$ cat src/rtl/mouse_send_byte.sv
// rtl/mouse_send_byte.sv - PS/2 host-to-device command byte transmitter
//
// Runs the PS/2 request-to-send sequence, then shifts one command byte out to
// the mouse LSB-first with odd parity and stop, and samples the device ack.
// The pin-drive outputs are open-drain requests: 1 pulls the line low and
// 0 releases it. The tristate buffers are instantiated at the top level.
//
// Ports:
//   i_driver_clk      system clock, rising edge
//   rst               asynchronous active-high reset
//   i_byte[7:0]       command byte, captured when i_send is accepted
//   i_send            transmit request, accepted only while o_busy is low
//   o_busy            transfer in progress
//   i_mouse_clk       PS/2 clock pin level (asynchronous)
//   i_mouse_data      PS/2 data pin level (asynchronous)
//   o_mouse_clk_low   1 = pull PS/2 clock low
//   o_mouse_data_low  1 = pull PS/2 data low
//   o_done            1-cycle pulse: byte sent, device acked with 0
//   o_ack_err         1-cycle pulse: device ack bit read as 1
//   o_timeout         1-cycle pulse: device stopped clocking, transfer aborted

module mouse_send_byte #(
  parameter int CLK_INHIBIT_CYCLES = 5000,
  parameter int TIMEOUT_CYCLES     = 1000000
) (
  input  logic       i_driver_clk,
  input  logic       rst,
  input  logic [7:0] i_byte,
  input  logic       i_send,
  output logic       o_busy,
  input  logic       i_mouse_clk,
  input  logic       i_mouse_data,
  output logic       o_mouse_clk_low,
  output logic       o_mouse_data_low,
  output logic       o_done,
  output logic       o_ack_err,
  output logic       o_timeout
);

  localparam int IW = $clog2(CLK_INHIBIT_CYCLES + 1);
  localparam int TW = $clog2(TIMEOUT_CYCLES + 1);
  localparam logic [IW-1:0] INH_LAST = IW'(CLK_INHIBIT_CYCLES - 1);
  localparam logic [TW-1:0] TMO_LAST = TW'(TIMEOUT_CYCLES - 1);

  typedef enum logic [2:0] {
    IDLE,
    INHIBIT,
    REQ,
    SEND,
    ACK
  } state_t;

  state_t        state;
  logic          clk_meta;
  logic          sync_clk;
  logic          sync_clk_prev;
  logic          data_meta;
  logic          sync_data;
  logic          fe;
  logic [7:0]    shift_reg;
  logic          parity;
  logic [3:0]    bit_idx;
  logic [IW-1:0] inh_cnt;
  logic [TW-1:0] tmo_cnt;

  // Idle PS/2 lines are pulled high, so the synchronizers reset to 1 to avoid
  // a spurious falling edge right after reset.
  always_ff @(posedge i_driver_clk or posedge rst) begin
    if (rst) begin
      clk_meta      <= 1'b1;
      sync_clk      <= 1'b1;
      sync_clk_prev <= 1'b1;
      data_meta     <= 1'b1;
      sync_data     <= 1'b1;
    end else begin
      clk_meta      <= i_mouse_clk;
      sync_clk      <= clk_meta;
      sync_clk_prev <= sync_clk;
      data_meta     <= i_mouse_data;
      sync_data     <= data_meta;
    end
  end

  assign fe = sync_clk_prev & ~sync_clk;

  always_ff @(posedge i_driver_clk or posedge rst) begin
    if (rst) begin
      state            <= IDLE;
      o_busy           <= 1'b0;
      o_mouse_clk_low  <= 1'b0;
      o_mouse_data_low <= 1'b0;
      o_done           <= 1'b0;
      o_ack_err        <= 1'b0;
      o_timeout        <= 1'b0;
      shift_reg        <= 8'h00;
      parity           <= 1'b0;
      bit_idx          <= 4'd0;
      inh_cnt          <= '0;
      tmo_cnt          <= '0;
    end else begin
      o_done    <= 1'b0;
      o_ack_err <= 1'b0;
      o_timeout <= 1'b0;

      case (state)
        IDLE: begin
          o_mouse_clk_low  <= 1'b0;
          o_mouse_data_low <= 1'b0;
          if (i_send) begin
            shift_reg       <= i_byte;
            parity          <= ~^i_byte;
            inh_cnt         <= '0;
            o_busy          <= 1'b1;
            o_mouse_clk_low <= 1'b1;
            state           <= INHIBIT;
          end
        end

        INHIBIT: begin
          // Start bit goes low while the clock is still held for one more
          // cycle, so the device sees data low as soon as the clock releases.
          if (inh_cnt == INH_LAST) begin
            o_mouse_data_low <= 1'b1;
            state            <= REQ;
          end else begin
            inh_cnt <= inh_cnt + IW'(1);
          end
        end

        REQ: begin
          o_mouse_clk_low <= 1'b0;
          bit_idx         <= 4'd0;
          tmo_cnt         <= '0;
          state           <= SEND;
        end

        SEND: begin
          if (fe) begin
            tmo_cnt <= '0;
            bit_idx <= bit_idx + 4'd1;
            if (bit_idx < 4'd8) begin
              o_mouse_data_low <= ~shift_reg[0];
              shift_reg        <= {1'b0, shift_reg[7:1]};
            end else if (bit_idx == 4'd8) begin
              o_mouse_data_low <= ~parity;
            end else begin
              // Stop bit is a released (high) line.
              o_mouse_data_low <= 1'b0;
              state            <= ACK;
            end
          end else if (tmo_cnt == TMO_LAST) begin
            o_mouse_clk_low  <= 1'b0;
            o_mouse_data_low <= 1'b0;
            o_busy           <= 1'b0;
            o_timeout        <= 1'b1;
            state            <= IDLE;
          end else begin
            tmo_cnt <= tmo_cnt + TW'(1);
          end
        end

        ACK: begin
          if (fe) begin
            o_busy <= 1'b0;
            state  <= IDLE;
            if (sync_data) begin
              o_ack_err <= 1'b1;
            end else begin
              o_done <= 1'b1;
            end
          end else if (tmo_cnt == TMO_LAST) begin
            o_mouse_clk_low  <= 1'b0;
            o_mouse_data_low <= 1'b0;
            o_busy           <= 1'b0;
            o_timeout        <= 1'b1;
            state            <= IDLE;
          end else begin
            tmo_cnt <= tmo_cnt + TW'(1);
          end
        end

        default: begin
          o_mouse_clk_low  <= 1'b0;
          o_mouse_data_low <= 1'b0;
          o_busy           <= 1'b0;
          state            <= IDLE;
        end
      endcase
    end
  end

endmodule

$ cat config.mk
export PLATFORM = asap7
export DESIGN_NAME = mouse_send_byte
export DESIGN_NICKNAME = d
export VERILOG_FILES = /design/src/rtl/mouse_send_byte.sv
export SDC_FILE = /design/constraint.sdc
export NUM_CORES = 1
export LEC_CHECK = 0
export BUFFER_PORTS_ARGS = -buffer_cell BUFx4_ASAP7_75t_R
export CAP_MARGIN = 20
export CORE_MARGIN = 2
export CORE_UTILIZATION = 65
export CORNER = WC
export CTS_CLUSTER_DIAMETER = 30
export DETAILED_ROUTE_END_ITERATION = 6
export PLACE_DENSITY = 0.83
export SYNTH_ARGS = -nofsm -noshare
export SYNTH_HDL_FRONTEND = slang
export SYNTH_SLANG_ARGS = --single-unit
$ cat constraint.sdc
# times in ps, capacitances in fF
create_clock -name i_driver_clk -period 1046 [get_ports i_driver_clk]
set_input_delay 209.2 -clock i_driver_clk [delete_from_list [all_inputs] [get_ports i_driver_clk]]
set_output_delay 209.2 -clock i_driver_clk [all_outputs]
set_load 2 [all_outputs]
* Yosys cells after proc, flatten, opt, wreduce, memory -nomap -nowiden
Index checks and enable logic that the tools add are counted.
Widths: inputs -> output; s select.
** Word-level totals
- Flip-flop bits (word level) :: 60
- Bits of input ports :: 13
- Output and inout port bits :: 6
- Logic and storage cells :: 109
** Operators by class
- Add/subtract/negate cells :: 3
- Order comparisons :: 1
- Equal/unequal tests :: 18
- Multiplexer cells :: 46
- Bitwise operators :: 7
- Reduce and logical (&&, ||, !) cells :: 17
** Operators by type and width (number)
- $mux 20 :: 3
- $pmux 20 s3 :: 1
- $mux 13 :: 2
- $pmux 13 s2 :: 1
- $mux 8 :: 3
- $mux 1 :: 22
- $mux 3 :: 7
- $add 20x1->20 const B :: 1
- $eq 20x20->1 const B :: 1
- $ne 2x2->1 const B :: 8
- $pmux 8 s2 :: 1
- $pmux 3 s5 :: 1
- $add 13x1->13 const B :: 1
- $eq 13x13->1 const B :: 1
- $reduce_and 3->1 :: 4
- $pmux 1 s4 :: 2
- $pmux 4 s2 :: 1
- $reduce_and 4->1 :: 2
- $reduce_xnor 8->1 :: 1
- $eq 3x2->1 const B :: 2
- $ne 3x3->1 const B :: 2
- $not 1->1 :: 6
- $reduce_and 2->1 :: 3
- $reduce_bool 2->1 :: 3
- 12 further kinds :: 13

* Longest topological paths before layout
Gate-level depths: netlist of run 1.
- Depth after elaboration :: 5
- Depth in mapped cells :: 8
- Depth with buffers taken out :: 6

* Least setup slack after synthesis of run 1
No wires, ideal clock.
- Path type :: reg-to-reg
- Start point :: reg tmo_cnt[2]
- End point :: reg tmo_cnt[13]
- Library setup time :: 33.4 ps
- Arrival :: 441.3 ps
- Data required time :: 1012.6 ps
- Path slack :: 571.3 ps
- Stages on the path, launching flop included :: 7
- Buffers on the path :: 1
- Period minus slack after synthesis :: 474.7 ps
- Path through :: DFFASRHQNx1 -> OR5x1 -> BUFx3 -> OR3x2 -> OR4x2 -> XOR2x2 -> AND2x4
** Between the ends
- Word-level cells in the longest chain between the ends :: 4
- Elaborated cells on any way between the ends :: 6
- Those cells by class :: add/sub: 1; eq/ne: 1; mux: 4
** Ends and longest elaborated chain
- start: declaration :: line 64 : logic [TW-1:0] tmo_cnt;
- start signal: assignment :: line 158 : tmo_cnt <= tmo_cnt + TW'(1);
- start signal: assignment :: line 178 : tmo_cnt <= tmo_cnt + TW'(1);
- $add 20x1->20 / $eq 20x20->1 (equally long branches)
- $mux 20 (*) :: line 151, 171
- $mux 20, on equally long branches :: line 163, 138
- $pmux 20 s3 (*) :: line 105 : case (state)
Mark *: on every way between the ends. The rest lies on a longest branch, timed or not. The select of a mux whose other input is x is not followed.
A chain may end at the register's enable or synchronous reset.

* Worst setup path after layout of run 1
- Start point :: reg state[2]
- End point :: reg inh_cnt[6]
** Between the ends
- Word-level cells in the longest chain between the ends :: 3
- Elaborated cells on any way between the ends :: 7
- Those cells by class :: eq/ne: 3; mux: 1; reduce/logical: 3
** Ends and longest elaborated chain
- start: declaration :: line 53 : state_t state;
- start signal: assignment :: line 88 : state <= IDLE;
- start signal: assignment :: line 115 : state <= INHIBIT;
- start signal: assignment :: line 124 : state <= REQ;
- $eq 3x1->1 / $logic_not 3->1 (equally long branches) :: line 105
- $ne 2x2->1 (no source line) / $reduce_bool 2->1 (equally long branches)
- $reduce_and 3->1 (no source line)
- end signal: assignment :: line 126 : inh_cnt <= inh_cnt + IW'(1);
- end: declaration :: line 63 : logic [IW-1:0] inh_cnt;
Parallel ways exist; a longest one is shown, timed or not.

==> results of run 1 <==
[stage by stage]
stage,instances,utilization,worst slack (ps),cell area (sq um),hold slack (ps)
2_1_floorplan,381,-,458,50.4,67.2
3_3_place_gp,445,0.743,509,52.7,68.1
3_5_place_dp,445,0.743,502,52.7,68.4
4_1_cts,461,0.763,499,54.2,63.1
5_1_grt,461,0.763,484,54.2,64.0
6_report,461,0.763,498,54.2,61.6
[synthesized netlist by cell type]
cell         instances
XNOR2x1              1
XOR2x1               1
XOR2x2               8
AND3x1              24
OR4x2                3
AND4x2               1
AO21x1              19
OR2x2                6
OR2x4                1
AO32x1               3
OA21x2               3
AND5x1               3
BUFx3                4
NAND2x1             25
AND3x2               2
DFFASRHQNx1         60
INVx2                1
BUFx4f               1
AND4x1               5
INVx1               27
OAI21x1             13
AOI21x1             15
OR3x2                1
AND2x2              14
AOI22x1              2
AOI211x1             1
OR4x1                7
BUFx6f               1
TIEHIx1              1
OR5x1                3
NOR2x1              13
AND2x4               1
OR3x1               18
OA211x2             14
INVx3                1
XNOR2x2              8
BUFx2               11
[routing by layer]
layer | track usage | up-vias
M7 | 0 | -
M5 | 0.0251 | 0
M2 | 0.136 | 1742
M1 | - | 1191
M6 | 0 | 0
M3 | 0.120 | 168
M4 | 0.0152 | 26
[logic make-up (layout without fill, tap and decap cells)]
kind of cell,Yosys count,count (layout),share of synthesized area
flip-flops,60,60,0.476
buffers and inverters,46,64,0.0570
other,1,60,0.000915
AO/OA/AOI/OAI,70,70,0.161
XOR/XNOR,18,18,0.0610
AND/OR/NAND/NOR,127,127,0.245
[power groups by stage]
stage | clock network, mW | registers [mW] | logic [mW]
3_5_place_dp | 0 | 0.0351 | 0.00613
2_1_floorplan | 0 | 0.0352 | 0.00458
3_3_place_gp | 0 | 0.0351 | 0.00609
4_1_cts | 0.0344 | 0.0340 | 0.00615
6_report | 0.0342 | 0.0340 | 0.00621
5_1_grt | 0.0364 | 0.0340 | 0.00658
[path summary, 6_finish.rpt]
path / from / to / slack (ps)
setup / recovery: state[2] / inh_cnt[6] / 498
hold / removal: clk_meta / sync_clk / 62
setup reg to reg: state[2] / inh_cnt[6] / 498
hold reg to reg: clk_meta / sync_clk / 62
max in group asynchronous: rst / clk_meta / 671
min in group asynchronous: rst / tmo_cnt[10] / 165
[area by class of cell]
type / instances / area, sq um / share of cell area
clock buffer: 13 / 1.21 / 0.0223
sequential: 60 / 22.7 / 0.420
clock inverter: 3 / 0.219 / 0.00404
timing repair buffer: 19 / 1.91 / 0.0353
tie: 60 / 2.62 / 0.0485
tap: 62 / 1.81 / 0.0334
multi-input combinational: 215 / 22.3 / 0.412
inverter: 29 / 1.34 / 0.0248
[worst max-delay path, delay by kind of cell (launching register included)]
| kind | cells | cell delay [ps] |
|---|---|---|
| AND/OR/NAND/NOR | 3 | 188 |
| buffers and inverters | 1 | 52 |
| flip-flops | 1 | 150 |
| XOR/XNOR | 1 | 53 |
| AO/OA/AOI/OAI | 1 | 80 |
==> impl_metrics.csv, run 1 <==
group,metric,value,unit
outcome,status,"complete, no violations",
routing,drc,0,
critical_path,cpMaxStageDelayCell,"DFFASRHQNx1",
power_and_ir_drop,p_leak,589,nW
sta,period_share,0.524,
critical_path,crit_path_end_kind,"flop",
synth,avgSynthCellArea,0.149,sq um
clocking,clkLatencyLatePin,94,ps
critical_path,cpPeakStageDelay,150,ps
clocking,cts_setup_buffers,0,
final_layout,final_layout_size_suffix_gt1_frac,0.251,
power_and_ir_drop,power_frac_clock,0.460,
routing,first_iter_violations,63,
final_layout,diodes,0,
clocking,htreeDepth,3,
final_layout,n_fill_cell,371,
power_and_ir_drop,switching_power,22.3,uW
sta,slew_headroom,0.155,
placement,hpwl,568,microns
critical_path,crit_type,"flop to flop",
floorplanning,core_area,71.0,sq um
sta,max_freq,1820,MHz
placement,place_congestion,0.552,
clocking,hold_buffers,0,
synth,synth_area,47.8,sq um
routing,m2_length,289,microns
synth,yosysUniqueCellTypes,37,
clocking,cts_tree,"done",
critical_path,rr_worst_depth,6,
power_and_ir_drop,p_int,51.5,uW
floorplanning,fp.dieArea,158,sq um
critical_path,required,1114,ps
routing,ant_nets,0,
clocking,cts_buffers,9,
synth,ys_seq_elements,60,
power_and_ir_drop,power.total,74.4,uW
routing,drt-vias-per-instance,6.78,
floorplanning,start_util,0.674,
final_layout,area_growth,13.3,%
routing,num_vias,3127,
final_layout,final_cell_mix,"60 x DFFASRHQNx1, 60 x TIEHIx1, 26 x INVx1, 25 x NAND2x1, 24 x AND3x1",
sta,maxSlewViolCount,0,
min_path,hold_path.class,"flop to flop",
global_route,track_usage,0.0607,
floorplanning,die_h,12.6,microns
floorplanning,die_w,12.6,microns
clocking,clk_path_buf_depth,2,
power_and_ir_drop,sw_frac_of_total,0.300,
routing,drt_pass1_iterations,4,
min_path,min_delay_path_depth,1,
critical_path,path_max_fanout,11,
critical_path,cp.arrival,616,ps
final_layout,largest_reg_flops,20,
synth,synth-seq-area-share,0.476,
sta,clock_skew,9.49,ps
power_and_ir_drop,vdd_drop_max,415,uV
sta,grt_setup_unrepaired,"no",
routing,finalWirelength,772,microns
synth,syn_inst,322,
critical_path,start_kind,"flop",
sta,finalCriticalPeriod,548,ps
global_route,grt_start_max_net_pins,45,
power_and_ir_drop,p_per_area,1370,nW/um^2
sta,hold_violations,0,
sta,tightest_slew,270,ps
sta,setup_viol,0,
synth,ys_warn_count,1,
clocking,cts_resized,0,
synth,synth_top_area_share,0.476,
floorplanning,rows,31,
global_route,grt.overflow.total,0,
synth,yosys.area.top_type,"DFFASRHQNx1",
clocking,clk_pin_slew,45,ps
sta,final.setup.tns,0,ps
global_route,grt_pass1_vias,2894,
flow_run,max_cap_viol_count,0,
placement,io_buffers,18,
global_route,grt_first_pass_wirelength,1310,microns
synth,synthTopCellsByArea,"DFFASRHQNx1 48%, NAND2x1 4.6%, AND3x1 4.4%",
clocking,clock-sinks,60,
power_and_ir_drop,pwr-share-comb,0.083,
power_and_ir_drop,pwr-share-seq,0.457,
final_layout,fin_nets,407,
critical_path,cp_cell_sequence,"INVx1 -> OR3x1 -> AO21x1 -> OR5x1 -> XOR2x2 -> AND2x2",
routing,routedWlPerCell,1.67,microns
routing,wl_m3,384,microns
routing,dr.max_layer_used,"M5",
floorplanning,num_io_pins,19,
routing,wl_m4,68,microns
clocking,cts_root_buffer,"BUFx2",
Note: power is estimated with default switching activity, not from simulation.
==> run 2, diff against run 1 <==
Settings changed: ABC_AREA set to 1, CORE_UTILIZATION 65 to 62, PLACE_DENSITY 0.83 to 0.79.
Clock period 1046 ps to 540 ps, I/O delays scaled along.
==> impl_metrics.csv, run 2 <==
group,metric,value,unit
outcome,status,"complete, no violations",
global_route,grt_start_max_net_pins,45,
final_layout,diodes,0,
min_path,hold_path.class,"primary input to flop",
sta,period_share,0.939,
clocking,cts_tree,"done",
clocking,hold_buffers,0,
global_route,grt_first_pass_wirelength,1550,microns
critical_path,cpPeakStageDelay,131,ps
routing,routedWlPerCell,1.65,microns
floorplanning,die_h,13.5,microns
synth,yosys.area_share.simple,0.298,
synth,synthTopCellsByCount,"60 x DFFASRHQNx1, 58 x INVx1, 52 x NOR2x1",
critical_path,worst-path-buf-inv,2,
synth,yosys.area.top_type,"DFFASRHQNx1",
clocking,cts_root_buffer,"BUFx2",
critical_path,cpMostUsedCell,"NOR2x2",
critical_path,cpMaxStageDelayCell,"DFFASRHQNx1",
sta,slew_headroom,0.351,
clocking,cts_buffers,9,
critical_path,cp.arrival,573,ps
critical_path,cp_cell_sequence,"INVx3 -> NOR2x2 -> NAND2x1 -> NOR2x2 -> NOR2x2 -> INVx3 -> OR3x1 -> NAND2x1",
synth,yosysMostFrequentCell,"DFFASRHQNx1",
synth,synthTopCellsByArea,"DFFASRHQNx1 41%, NOR2x1 8.2%, NAND2x1 7.3%",
power_and_ir_drop,power_frac_clock,0.503,
synth,synth_compound_area_frac,0.180,
placement,hpwl,722,microns
placement,preCtsSetupSlack,42.7,ps
power_and_ir_drop,p_leak,729,nW
synth,syn_inst,411,
sta,final.setup.tns,0,ps
clocking,clk_pin_slew,48,ps
final_layout,largest_reg_flops,20,
global_route,grt.overflow.total,0,
sta,max_freq,1970,MHz
synth,synth_comb_area_leader,"simple AND/OR/NAND/NOR gates",
routing,ant_nets,0,
power_and_ir_drop,pwr-share-comb,0.072,
power_and_ir_drop,pwr-share-seq,0.424,
routing,drt-vias-per-instance,6.31,
final_layout,final_layout_size_suffix_gt1_frac,0.219,
sta,setup_viol,0,
clocking,clkLatencyLatePin,95,ps
sta,finalCriticalPeriod,507,ps
clocking,htreeDepth,3,
synth,synth_area,55.4,sq um
critical_path,required,606,ps
synth,synthArstFlopShare,1.00,
floorplanning,die_w,13.5,microns
power_and_ir_drop,sw_frac_of_total,0.273,
clocking,clk_path_buf_depth,2,
global_route,grt_pass1_vias,3349,
critical_path,worst-path-stages,8,
synth,avgSynthCellArea,0.135,sq um
routing,drt_pass1_iterations,4,
critical_path,start_kind,"flop",
sta,setup_ws,33.2,ps
critical_path,crit_type,"flop to flop",
floorplanning,num_io_pins,19,
power_and_ir_drop,switching_power,44.4,uW
clocking,cts_setup_buffers,0,
floorplanning,core_area,86.3,sq um
synth,synth_top_area_share,0.410,
final_layout,final_cell_mix,"60 x DFFASRHQNx1, 60 x TIEHIx1, 57 x INVx1, 52 x NOR2x1, 46 x NAND2x1",
floorplanning,rows,34,
global_route,track_usage,0.0657,
synth,ys_seq_elements,60,
sta,clock_skew,8.96,ps
routing,drc,0,
placement,io_buffers,18,
critical_path,crit_path_end_kind,"flop",
clocking,clock-sinks,60,
routing,first_iter_violations,66,
sta,grt_setup_unrepaired,"no",
power_and_ir_drop,p_per_area,2580,nW/um^2
sta,tightest_slew,208,ps
sta,maxSlewViolCount,0,
placement,place_congestion,0.573,
critical_path,critPathTopFamily,"simple AND/OR/NAND/NOR gates",
synth,ys_warn_count,1,
min_path,min_delay_path_depth,1,
final_layout,area_growth,14.0,%
floorplanning,fp.dieArea,181,sq um
critical_path,path_max_fanout,15,
critical_path,rr_worst_depth,8,
routing,finalWirelength,941,microns
clocking,cts_resized,0,
flow_run,max_cap_viol_count,0,
synth,synth_adder_area_share,0,
floorplanning,start_util,0.643,
routing,num_vias,3595,
synth,ys.flop_type,"DFFASRHQNx1",
final_layout,fin_nets,510,
global_route,grtUsagem4,0.0182,
power_and_ir_drop,p_int,118,uW
synth,synth-xor-area-share,0.0436,
global_route,grt_util_m2,0.157,
global_route,top_usage_layer,"M2",
synth,yosysUniqueCellTypes,33,
synth,synth-seq-area-share,0.410,
global_route,grt.m3_usage,0.125,
power_and_ir_drop,vdd_drop_max,1020,uV
sta,hold_violations,0,
==> run 2: changes by cell type after synthesis, sizes merged, moves of 8 or more <==
cell   previous run  this run
OR3              19         3
AND3             26        18
OAI21            13        22
BUF              17         7
OA21              3        13
INV              29        63
OA211            14         0
NOR2             13        56
AOI21            15        23
NAND2            25        47
OR4              10         2
AND2             15        31
NAND3             0         9
==> run 2: path summary, 6_finish.rpt <==
path	from	to	slack [ps]
worst max-delay path	state[2]	bit_idx[3]	33
worst min-delay path	i_mouse_data	data_meta	18
worst max register to register	state[2]	bit_idx[3]	33
worst min register to register	data_meta	sync_data	62
max in group asynchronous	rst	shift_reg[4]	323
min in group asynchronous	rst	inh_cnt[10]	67
==> run 2: layout make-up <==
cell class | count | area, sq um
fillers | 494 | 23.0
tie cells | 60 | 2.62
repair buffers | 23 | 2.22
well taps | 68 | 1.98
multi-input cells | 280 | 28.9
clock inverters | 1 | 0.0875
inverters | 63 | 2.93
clock buffers | 15 | 1.72
flip-flops and latches | 60 | 22.7
==> run 2: cell families after synthesis <==
logic type                count (synthesis)
xor gates and xnor gates                 15
DFF                                      60
buffers and inverters                    70
other                                     1
and+or+nand+nor                         174
AOI/OAI and AO/OA                        91
==> run 2: power groups by stage <==
stage | clock network [mW] | registers, mW | logic [mW]
floorplan | 0 | 0.0715 | 0.00867
global placement | 0 | 0.0714 | 0.0116
detailed placement | 0 | 0.0714 | 0.0117
CTS | 0.0819 | 0.0691 | 0.0117
global route | 0.0858 | 0.0691 | 0.0126
finish | 0.0820 | 0.0691 | 0.0118
==> run 2: worst reg2reg max path, stage by stage (launching register included) <==
cell and delay, ps:
DFFASRHQNx1 131, INVx3 29, NOR2x2 24, NAND2x1 54, NOR2x2 53, NOR2x2 56
INVx3 54, OR3x1 58, NAND2x1 18
==> run 2: stage by stage <==
step	cell area, sq um	instances	hold WS (ps)	total power [mW]	utilization
5_1_grt	63.2	570	8.15	0.168	0.733
6_report	63.2	570	18.0	0.163	0.733
4_1_cts	63.2	570	16.8	0.163	0.733
3_3_place_gp	61.4	554	67.8	0.0830	0.712
2_1_floorplan	58.0	470	67.2	0.0802	-
3_5_place_dp	61.4	554	69.5	0.0831	0.712
==> run 2: per-layer routing <==
layer / vias to the layer above / wire length, microns
M1: 1419 / -
M2: 1969 / 367
M5: 0 / 26
M7: - / 0
M4: 30 / 90
M3: 177 / 457
M6: 0 / 0
